==> src/rtl/tapped_counter_if.sv <==
// Control and tap bundle for tapped_counter; master drives controls, slave returns taps.
interface tapped_counter_if #(
    parameter int unsigned WIDTH = 8,
    parameter int unsigned DEPTH = 3
);
    logic                   en;
    logic                   clr;
    logic                   load;
    logic [WIDTH-1:0]       load_val;
    logic                   dir;
    logic                   sat;
    logic [WIDTH-1:0]       step;
    logic [WIDTH*DEPTH-1:0] taps;
    logic [DEPTH-1:0]       tap_vld;
    logic                   ovf;

    modport master (
        output en, clr, load, load_val, dir, sat, step,
        input  taps, tap_vld, ovf
    );

    modport slave (
        input  en, clr, load, load_val, dir, sat, step,
        output taps, tap_vld, ovf
    );
endinterface

==> src/rtl/tapped_counter.sv <==
// Up/down wrap-or-saturate counter feeding a chain of delayed copies with per-tap valid bits.
module tapped_counter #(
    parameter int unsigned WIDTH = 8,
    parameter int unsigned DEPTH = 3
) (
    input logic             clk,
    input logic             rstn,
    tapped_counter_if.slave bus
);
    localparam int unsigned TW = WIDTH * DEPTH;

    logic [TW-1:0]    taps_q;
    logic [DEPTH-1:0] vld_q;
    logic             ovf_q;

    logic [WIDTH-1:0] tap0;
    logic [WIDTH:0]   sum;
    logic [WIDTH-1:0] cnt_next;
    logic             ovf_next;
    logic [WIDTH-1:0] tap0_next;
    logic             ovf_d;
    logic [TW+WIDTH-1:0] taps_ext;
    logic [DEPTH:0]      vld_ext;

    assign tap0 = taps_q[WIDTH-1:0];

    always_comb begin
        sum      = {1'b0, tap0} + {1'b0, bus.step};
        cnt_next = tap0;
        ovf_next = 1'b0;
        if (bus.dir) begin
            ovf_next = sum[WIDTH];
            cnt_next = (sum[WIDTH] && bus.sat) ? '1 : sum[WIDTH-1:0];
        end else begin
            ovf_next = (bus.step > tap0);
            cnt_next = (ovf_next && bus.sat) ? '0 : tap0 - bus.step;
        end
    end

    // A load replaces the count but the chain still advances.
    always_comb begin
        tap0_next = bus.load ? bus.load_val : cnt_next;
        ovf_d     = bus.load ? 1'b0 : ovf_next;
    end

    // Concatenate-and-truncate keeps the shift legal for DEPTH=1.
    assign taps_ext = {taps_q, tap0_next};
    assign vld_ext  = {vld_q, 1'b1};

    always_ff @(posedge clk or negedge rstn) begin
        if (!rstn) begin
            taps_q <= '0;
            vld_q  <= '0;
            ovf_q  <= 1'b0;
        end else if (bus.clr) begin
            taps_q <= '0;
            vld_q  <= '0;
            ovf_q  <= 1'b0;
        end else if (bus.en) begin
            taps_q <= taps_ext[TW-1:0];
            vld_q  <= vld_ext[DEPTH-1:0];
            ovf_q  <= ovf_d;
        end
    end

    assign bus.taps    = taps_q;
    assign bus.tap_vld = vld_q;
    assign bus.ovf     = ovf_q;
endmodule

==> src/flat_wrapper.sv <==
// flat-port wrapper written by rule: the top's interface ports become plain ports
module tapped_counter_flat 
#(
    parameter int unsigned WIDTH = 8,
    parameter int unsigned DEPTH = 3
)
  (clk, rstn, bus_en, bus_clr, bus_load, bus_load_val, bus_dir, bus_sat, bus_step, bus_taps, bus_tap_vld, bus_ovf);
  tapped_counter_if #(.WIDTH(WIDTH), .DEPTH(DEPTH)) bus_i ();
  input logic clk;
  input logic rstn;
  input wire logic [$bits(bus_i.en)-1:0] bus_en;
  input wire logic [$bits(bus_i.clr)-1:0] bus_clr;
  input wire logic [$bits(bus_i.load)-1:0] bus_load;
  input wire logic [$bits(bus_i.load_val)-1:0] bus_load_val;
  input wire logic [$bits(bus_i.dir)-1:0] bus_dir;
  input wire logic [$bits(bus_i.sat)-1:0] bus_sat;
  input wire logic [$bits(bus_i.step)-1:0] bus_step;
  output wire logic [$bits(bus_i.taps)-1:0] bus_taps;
  output wire logic [$bits(bus_i.tap_vld)-1:0] bus_tap_vld;
  output wire logic [$bits(bus_i.ovf)-1:0] bus_ovf;
  assign bus_i.en = bus_en;
  assign bus_i.clr = bus_clr;
  assign bus_i.load = bus_load;
  assign bus_i.load_val = bus_load_val;
  assign bus_i.dir = bus_dir;
  assign bus_i.sat = bus_sat;
  assign bus_i.step = bus_step;
  assign bus_taps = bus_i.taps;
  assign bus_tap_vld = bus_i.tap_vld;
  assign bus_ovf = bus_i.ovf;
  tapped_counter #(.WIDTH(WIDTH), .DEPTH(DEPTH)) u_core (.clk(clk), .rstn(rstn), .bus(bus_i));
endmodule
==> config.mk <==
export PLATFORM = ihp-sg13g2
export DESIGN_NAME = tapped_counter_flat
export DESIGN_NICKNAME = d
export VERILOG_FILES = /design/src/rtl/tapped_counter_if.sv /design/src/rtl/tapped_counter.sv /design/src/flat_wrapper.sv
export SDC_FILE = /design/constraint.sdc
export NUM_CORES = 1
export LEC_CHECK = 0
export ABC_AREA = 1
export BUFFER_PORTS_ARGS = -buffer_cell sg13g2_buf_4
export CORE_MARGIN = 22
export CORE_UTILIZATION = 56
export DETAILED_ROUTE_END_ITERATION = 10
export MAX_ROUTING_LAYER = Metal4
export PLACE_DENSITY = 0.85
export RECOVER_POWER = 100
export SYNTH_ARGS = -nofsm -noshare
export SYNTH_HDL_FRONTEND = slang
export SYNTH_SLANG_ARGS = --single-unit
==> constraint.sdc <==
create_clock -name clk -period 4.8 [get_ports clk]
set_clock_uncertainty 0.05 [all_clocks]
set_input_delay 0.48 -clock clk [delete_from_list [all_inputs] [get_ports clk]]
set_output_delay 0.48 -clock clk [all_outputs]
set_load 0.01 [all_outputs]
==> results of run 1 <==
power groups by stage:
stage | Combinational (µW) | Sequential (µW) | Clock [µW]
4_1_cts | 110 | 343 | 84.7
6_report | 104 | 341 | 82.2
3_3_place_gp | 107 | 346 | 0
3_5_place_dp | 109 | 347 | 0
2_1_floorplan | 62.3 | 347 | 0
5_1_grt | 116 | 343 | 90.5
layout by cell type (no fill, tap or decap):
master          n
o21ai_1        23
inv_1          28
nor2_1         12
nand2b_1        9
buf_4          24
dlygate4sd2_1  17
dfrbpq_1       28
a21oi_1        18
nand4_1         3
nand2_2        14
nand2_1        51
buf_1          26
nor2_2          1
xor2_1          6
xnor2_1         8
nand3_1        26
a21oi_2         1
registers in the layout, summed over array words and instances, names as in the netlist:
signal,flops
u_core.bus.ovf,1
u_core.bus.tap_vld,3
u_core.bus.taps,24
worst reg2reg max path, stage delays in order, from the launching register on:
cell	delay [ns]
dfrbpq_1	0.26
xor2_1	0.23
nand2_2	0.10
nand2_2	0.04
nand2_2	0.05
nand2_2	0.05
nand2_2	0.05
nand2_2	0.05
nand2_2	0.05
nand2_2	0.05
nand2_2	0.05
nand2_2	0.05
nand2_2	0.05
nand2_2	0.05
nand2_2	0.06
nand2_2	0.05
nand3_1	0.18
o21ai_1	0.09
nand2_1	0.08
a21oi_2	0.06
path summary, 6_finish.rpt:
| kind | start | end | slack, ns | cells past startpoint |
|---|---|---|---|---|
| worst max-delay path | bus_step[1] | u_core.bus.taps[0]$_DFFE_PN0P_ | 2.91 | 20 |
| worst min-delay path | u_core.bus.taps[16]$_DFFE_PN0P_ | u_core.bus.taps[16]$_DFFE_PN0P_ | 0.24 | 2 |
| worst max register to register | u_core.bus.taps[1]$_DFFE_PN0P_ | u_core.bus.taps[0]$_DFFE_PN0P_ | 3.00 | 19 |
| worst min register to register | u_core.bus.taps[16]$_DFFE_PN0P_ | u_core.bus.taps[16]$_DFFE_PN0P_ | 0.24 | 2 |
| max in group asynchronous | rstn | u_core.bus.tap_vld[1]$_DFFE_PN0P_ | 3.86 | 2 |
| min in group asynchronous | rstn | u_core.bus.taps[22]$_DFFE_PN0P_ | 0.56 | 1 |
kinds of logic after synthesis:
logic type	count (synthesis)
xor+xnor	14
flops	28
buf+inv	34
simple gates	116
compound gates	42
layer usage:
metal	wire length [µm]	share of wire (%)	up-vias
Metal3	2790	45	28
Metal2	3280	53	645
Metal1	-	-	896
Metal5	0	0	-
Metal4	115	1.9	0
metrics by stage:
step / instance area [µm²] / worst slack (ns)
floorplan: 3130 / 3.02
global placement: 3900 / 2.78
detailed placement: 3900 / 2.75
finish: 3870 / 2.91
CTS: 3970 / 2.95
global route: 3870 / 2.74
layout make-up:
type	instances	area (µm²)
multi-input combinational	172	1560
fill	270	1480
sequential	28	1370
timing repair buffer	62	711
inverter	28	152
clock buffer	5	72.6
==> results.md, run 1 <==
- Sw Share: 20.9%
- Pwr Total: 527 µW
- Metal4 GRT Util: 0%
- Critical Path RT: 4.83 ns
- Clock Sinks: 28
- Number of global-route vias before repair: 1611
- WP buf/inv: 1
- Die H: 119 µm
- I/O Buffers: 50
- CTS H-Tree Depth: 2
- Multiplexer area fraction after synthesis: 0%
- Critical path endpoint category: register
- Switching power: 110 µW
- Dominant cells by area after synthesis: dfrbpq_1 44%, nand2_1 12%, nand3_1 7.5%
- Post-CTS Setup Inserts: 0
- Core Rows: 19
- Minimum clock period: 1.89 ns
- Fin util: 72.4%
- Avg Cell Area, Syn: 13.4 µm²
- Worst VDD drop: 0.949 mV
- # diodes: 0
- Yosys warns: 1
- Core area: 5340 µm²
- Int Pwr: 417 µW
- Setup violators final: 0
- Largest net degree at the start of global routing: 9
- Metal2 usage: 16.0%
- Crit-path leading delay family: simple AND/OR/NAND/NOR gates
- Fraction of power consumed by sequential logic: 64.7%
- Max Cap Viol: 0
- Final std cells w/o fill: 295
- Power Density: 136 nW/µm²
- Final Cycle Share: 39.3%
- CTS Hold Bufs: 0
- Cell variety after synth: 15
- Max Buffers Root-to-Sink: 2
- Initial antenna violation count: 0
- Cell seen most often among critical-path stages: nand2_2
- Initial Utilization: 58.6%
- Via count: 1569
- Status: completed
- Slew Viols, Final: 0
- Sum Neg Setup Slack: 0 ns
- Top cell type's share of synthesized area: 43.8%
- Worst skew pair latency: 0.19 ns
- Vias per cell: 5.32
- Combinational power share: 19.7%
- Worst-Margin Slew: 0.214 ns
- Unrepaired setup endpoints after global routing: no
- Crit path kind: in -> reg
- GR Util Metal3: 10.1%
- Syn_nets: 257
- Clock slew at reported path FFs: 0.05 ns
- Post-CTS sizing: 0
- DRC errors left: 0
- Maximum fanout along the worst path: 5
- Cell taking the most area after synthesis: dfrbpq_1
- Simple-gate share of the synthesized area: 31.1%
- GRT Util Overall: 8.83%
- Sequential element share of the synthesized area: 43.8%
- Top post-synthesis cells by count: 50 x nand2_1, 28 x dfrbpq_1, 28 x inv_1
- Synth Instances: 234
- Share of layout cells above drive strength 1: 13.6%
- Overall die area: 14100 µm²
- CTS tree: done
- Largest family of logic cells by synthesized area: simple AND/OR/NAND/NOR gates
- #FFs+latches synth: 28
- Crit path largest cell delay: 0.20 ns
- Post-route ant nets: 0
- F_max: 530 MHz
- Hold WC Path Type: reg -> reg
- First DRT Iteration DRCs: 65
- Ys flop type: dfrbpq_1
- Leak Pwr: 0.110 µW
- Root Buffer Master: buf_4
- # Taps: 0
- Area Overhead vs Synth: 23.5%
- Slew headroom: 91.5%
- Fin. Hold Viols: 0
- DP HPWL: 5.26 mm
- Area of the mapped netlist: 3130 µm²
- Clock power share: 15.6%
- Placed Cells: 290
- Compound-Gate Fraction of Synth Area: 12.3%
- First-pass GRT wire length: 9.84 mm
- GP Congestion: 0.635
- Die Wd: 119 µm
- Fin nets: 320
- CP max stage cell: xor2_1
- Hold_ws: 0.238 ns
- Max-fanout violation count: 0
- Total Routed Length: 6.19 mm
- Drt wl/cell: 21.0 µm
- Xor/xnor share of the synthesized area: 6.49%
- Grt ovf: 0
- Total iterations of the first detailed-routing run: 4
- Most common cell in the netlist: nand2_1
- CP Launch Type: input port
- I/O Pins: 51
- Arr. time, crit path: 1.91 ns
- CTS Buf Count: 5
- Worst path cell trace: buf_1 -> xor2_1 -> nand2_2 -> nand2_2 -> nand2_2 -> nand2_2 -> nand2_2 -> nand2_2 -> nand2_2 -> nand2_2 -> nand2_2 -> nand2_2 -> nand2_2 -> nand2_2 -> nand2_2 -> nand2_2 -> nand3_1 -> o21ai_1 -> nand2_1 -> a21oi_2
- Top Usage Layer GRT: Metal2
Note: power is estimated with default switching activity, not from simulation.
==> run 2, diff against run 1 <==
Settings changed: ABC_AREA 1 to 0, CORE_UTILIZATION 56 to 51, PLACE_DENSITY 0.85 to 0.79.
Clock period 4.8 ns to 1.7 ns, I/O delays scaled along.
==> run 2 against run 1 <==
Compared with the run above: synthesized area is 22% higher; register-to-register slack worse by 2.9 ns; cell count up 22%; combinational power grew to 3.6 times the previous value; via count rose by 44%; synthesized cell count rose by 24%; setup slack got worse by 2.9 ns; wire length grew 41%; clock-buffer cell count is the same; first-iteration DRC count up 75%.
==> results.md, run 2 <==
- Largest net degree at the start of global routing: 9 (unchanged)
- Ys flop type: dfrbpq_1 (unchanged)
- # Taps: 0 (unchanged)
- Worst VDD drop: 3.37 mV (was 0.949 mV)
- Core area: 7150 µm² (was 5340 µm²)
- CTS Hold Bufs: 0 (unchanged)
- Syn_nets: 312 (was 257)
- Place WS: 0.0534 ns (was 2.75 ns)
- Area of the mapped netlist: 3810 µm² (was 3130 µm²)
- Root Buffer Master: buf_4 (unchanged)
- Post-route ant nets: 0 (unchanged)
- Via count: 2260 (was 1569)
- Switching power: 362 µW (was 110 µW)
- Total Routed Length: 8.72 mm (was 6.19 mm)
- F_max: 609 MHz
- Core Rows: 22 (was 19)
- Clock Sinks: 28 (unchanged)
- Worst skew pair latency: 0.20 ns (was 0.19 ns)
- Sequential element share of the synthesized area: 36.0% (was 43.8%)
- Worst Slack Setup Final: 0.0587 ns (was 2.91 ns)
- Sum Neg Setup Slack: 0 ns (unchanged)
- DP Area: 4610 µm² (was 3900 µm²)
- Fraction of power consumed by sequential logic: 60.9% (was 64.7%)
- Crit-path leading delay family: compound AO/OA/AOI/OAI gates (was simple AND/OR/NAND/NOR gates)
- CTS tree: done (unchanged)
- Power Density: 339 nW/µm² (was 136 nW/µm²)
- Max Cap Viol: 0 (unchanged)
- Synth Instances: 289 (was 234)
- CTS Buf Count: 5 (unchanged)
- Critical Path RT: 1.71 ns (was 4.83 ns)
- Unrepaired setup endpoints after global routing: yes (was no)
- Int Pwr: 1210 µW (was 417 µW)
- DRC errors left: 0 (unchanged)
- First-pass GRT wire length: 14.0 mm (was 9.84 mm)
- Yosys warns: 1 (unchanged)
- Clock slew at reported path FFs: 0.05 ns (about the same)
- Drt wl/cell: 24.1 µm (was 21.0 µm)
- Critical path endpoint category: register (unchanged)
- Fin nets: 386 (was 320)
- Commonest non-fill, non-tap cell in the layout: nand2_1 (unchanged)
- Status: completed (unchanged)
- Max-fanout violation count: 0 (unchanged)
- Number of global-route vias before repair: 2196 (was 1611)
- Arr. time, crit path: 1.65 ns (was 1.91 ns)
- Vias per cell: 6.26 (was 5.32)
- Cell seen most often among critical-path stages: a221oi_1 (was nand2_2)
- Crit path kind: reg -> reg (was in -> reg)
- Dominant cells by area after synthesis: dfrbpq_1 36%, nand2_1 14%, a21oi_1 7.4% (was dfrbpq_1 44%, nand2_1 12%, nand3_1 7.5%)
- Maximum fanout along the worst path: 7 (was 5)
- Grt ovf: 0 (unchanged)
- Avg Cell Area, Syn: 13.2 µm² (was 13.4 µm²)
- Reg2Reg Setup Slack: 0.06 ns (was 3.00 ns)
- WP buf/inv: 3 (was 1)
- Slew headroom: 89.6% (was 91.5%)
- Hold WC Path Type: in -> reg (was reg -> reg)
- Top post-synthesis cells by count: 72 x nand2_1, 31 x a21oi_1, 28 x dfrbpq_1 (was 50 x nand2_1, 28 x dfrbpq_1, 28 x inv_1)
- Setup violators final: 0 (unchanged)
- Die H: 130 µm (was 119 µm)
- Max Buffers Root-to-Sink: 2 (unchanged)
- First DRT Iteration DRCs: 114 (was 65)
- Area Overhead vs Synth: 21.4% (was 23.5%)
- Fin. Hold Viols: 0 (unchanged)
- Share of layout cells above drive strength 1: 11.1% (was 13.6%)
- Hold_ws: 0.144 ns (was 0.238 ns)
- GRT Util Overall: 9.68% (was 8.83%)
- Crit path largest cell delay: 0.23 ns (was 0.20 ns)
- Final instance area: 4630 µm² (was 3870 µm²)
- CP Launch Type: register (was input port)
- Worst path cell trace: a22oi_1 -> nand2_1 -> a221oi_1 -> buf_2 -> o21ai_1 -> buf_1 -> a21oi_1 -> a221oi_1 -> buf_2 -> nor3_1 -> a221oi_1 (was buf_1 -> xor2_1 -> nand2_2 -> nand2_2 -> nand2_2 -> nand2_2 -> nand2_2 -> nand2_2 -> nand2_2 -> nand2_2 -> nand2_2 -> nand2_2 -> nand2_2 -> nand2_2 -> nand2_2 -> nand2_2 -> nand3_1 -> o21ai_1 -> nand2_1 -> a21oi_2)
- Combinational power share: 23.6% (was 19.7%)
- Final Cycle Share: 96.5%
- Overall die area: 17000 µm² (was 14100 µm²)
- CP max stage cell: dfrbpq_2 (was xor2_1)
- DP HPWL: 7.21 mm (was 5.26 mm)
- Placed Cells: 353 (was 290)
- Most frequent cells in the layout: 72 x nand2_1, 40 x buf_1, 31 x a21oi_1, 31 x buf_4, 26 x dfrbpq_1 (was 51 x nand2_1, 28 x inv_1, 28 x dfrbpq_1)
- # diodes: 0 (unchanged)
- #FFs+latches synth: 28 (unchanged)
- GP Congestion: 0.652 (was 0.635)
- Max reg flops: 24 (unchanged)
- Total iterations of the first detailed-routing run: 4 (unchanged)
- I/O Buffers: 50 (unchanged)
- Clock power share: 15.5% (was 15.6%)
- Initial antenna violation count: 0 (unchanged)
- Die Wd: 130 µm (was 119 µm)
- Final std cells w/o fill: 361 (was 295)
- Initial Utilization: 53.4% (was 58.6%)
- Sw Share: 23.1% (was 20.9%)
- Leak Pwr: 0.177 µW (was 0.110 µW)
- Most common cell in the netlist: nand2_1 (unchanged)
- Worst-Margin Slew: 0.261 ns (was 0.214 ns)
- I/O Pins: 51 (unchanged)
- Cell taking the most area after synthesis: dfrbpq_1 (unchanged)
- CTS H-Tree Depth: 2 (unchanged)
- Slew Viols, Final: 0 (unchanged)
- Minimum clock period: 1.64 ns
- Top cell type's share of synthesized area: 36.0% (was 43.8%)
- Cell variety after synth: 32 (was 15)
[run 2: cell count changes after synthesis, sizes merged, moves of 5 or more]
cell,before,now
a21oi,19,31
nor2b,0,5
nand3,26,10
nand2,65,72
a22oi,0,5
o21ai,23,18
nor3,0,7
inv,28,14
a21o,0,8
and3,0,5
a221oi,0,14
buf,6,14
[run 2: cells by family (layout without fill, tap and decap cells)]
logic type | count (synthesis) | in the layout | share of synthesized area, %
AOI/OAI and AO/OA | 76 | 76 | 21.1
xor gates and xnor gates | 14 | 14 | 5.33
buffers and inverters | 28 | 100 | 5.57
DFF | 28 | 28 | 36.0
muxes | 1 | 1 | 0.476
and+or+nand+nor | 142 | 142 | 31.5
[run 2: cell type report]
cell class | count | area, µm²
multi-input cells | 233 | 2230
fillers | 394 | 2520
inverters | 14 | 76.2
repair buffers | 81 | 875
flip-flops and latches | 28 | 1380
clock buffers | 5 | 72.6
[run 2: per-layer routing]
layer	share of wire [%]	wire [µm]	track usage, %
Metal5	0	0	-
Metal4	4.5	394	0.108
Metal2	52	4540	18.3
Metal3	43	3780	10.4
[run 2: worst paths after layout]
path                                                         to                            start  depth (start not counted)
worst max-delay path             u_core.bus.taps[2]$_DFFE_PN0P_   u_core.bus.taps[4]$_DFFE_PN0P_                         11
worst min-delay path             u_core.bus.taps[2]$_DFFE_PN0P_                  bus_load_val[2]                          3
worst max register to register   u_core.bus.taps[2]$_DFFE_PN0P_   u_core.bus.taps[4]$_DFFE_PN0P_                         11
worst min register to register  u_core.bus.taps[20]$_DFFE_PN0P_  u_core.bus.taps[20]$_DFFE_PN0P_                          2
max in group asynchronous       u_core.bus.taps[10]$_DFFE_PN0P_                             rstn                          2
min in group asynchronous       u_core.bus.taps[21]$_DFFE_PN0P_                             rstn                          1
[run 2: power groups by stage]
| stage | Combinational, µW | Sequential [µW] | Clock [µW] |
|---|---|---|---|
| after global placement | 370 | 969 | 0 |
| after detailed placement | 374 | 970 | 0 |
| after CTS | 376 | 957 | 249 |
| final | 370 | 957 | 244 |
| after floorplan | 220 | 974 | 0 |
| after global routing | 412 | 959 | 267 |
[run 2: what timing repair did]
action	4_1_cts	5_1_grt
setup endpoints to repair	0	7
resized for setup	0	2
setup buffers	0	3
[run 2: stage by stage]
| stage | total power (µW) | utilization (%) |
|---|---|---|
| 6_report | 1570 | 64.8 |
| 5_1_grt | 1640 | 64.8 |
| 4_1_cts | 1580 | 65.5 |
| 3_5_place_dp | 1340 | 64.5 |
| 3_3_place_gp | 1340 | 64.5 |
| 2_1_floorplan | 1190 | - |
[run 2: worst reg2reg max path, stage delays in order (launching register included)]
cell      delay, ns
dfrbpq_2       0.23
a22oi_1        0.11
nand2_1        0.08
a221oi_1       0.15
buf_2          0.13
o21ai_1        0.08
buf_1          0.10
a21oi_1        0.13
a221oi_1       0.07
buf_2          0.12
nor3_1         0.16
a221oi_1       0.11
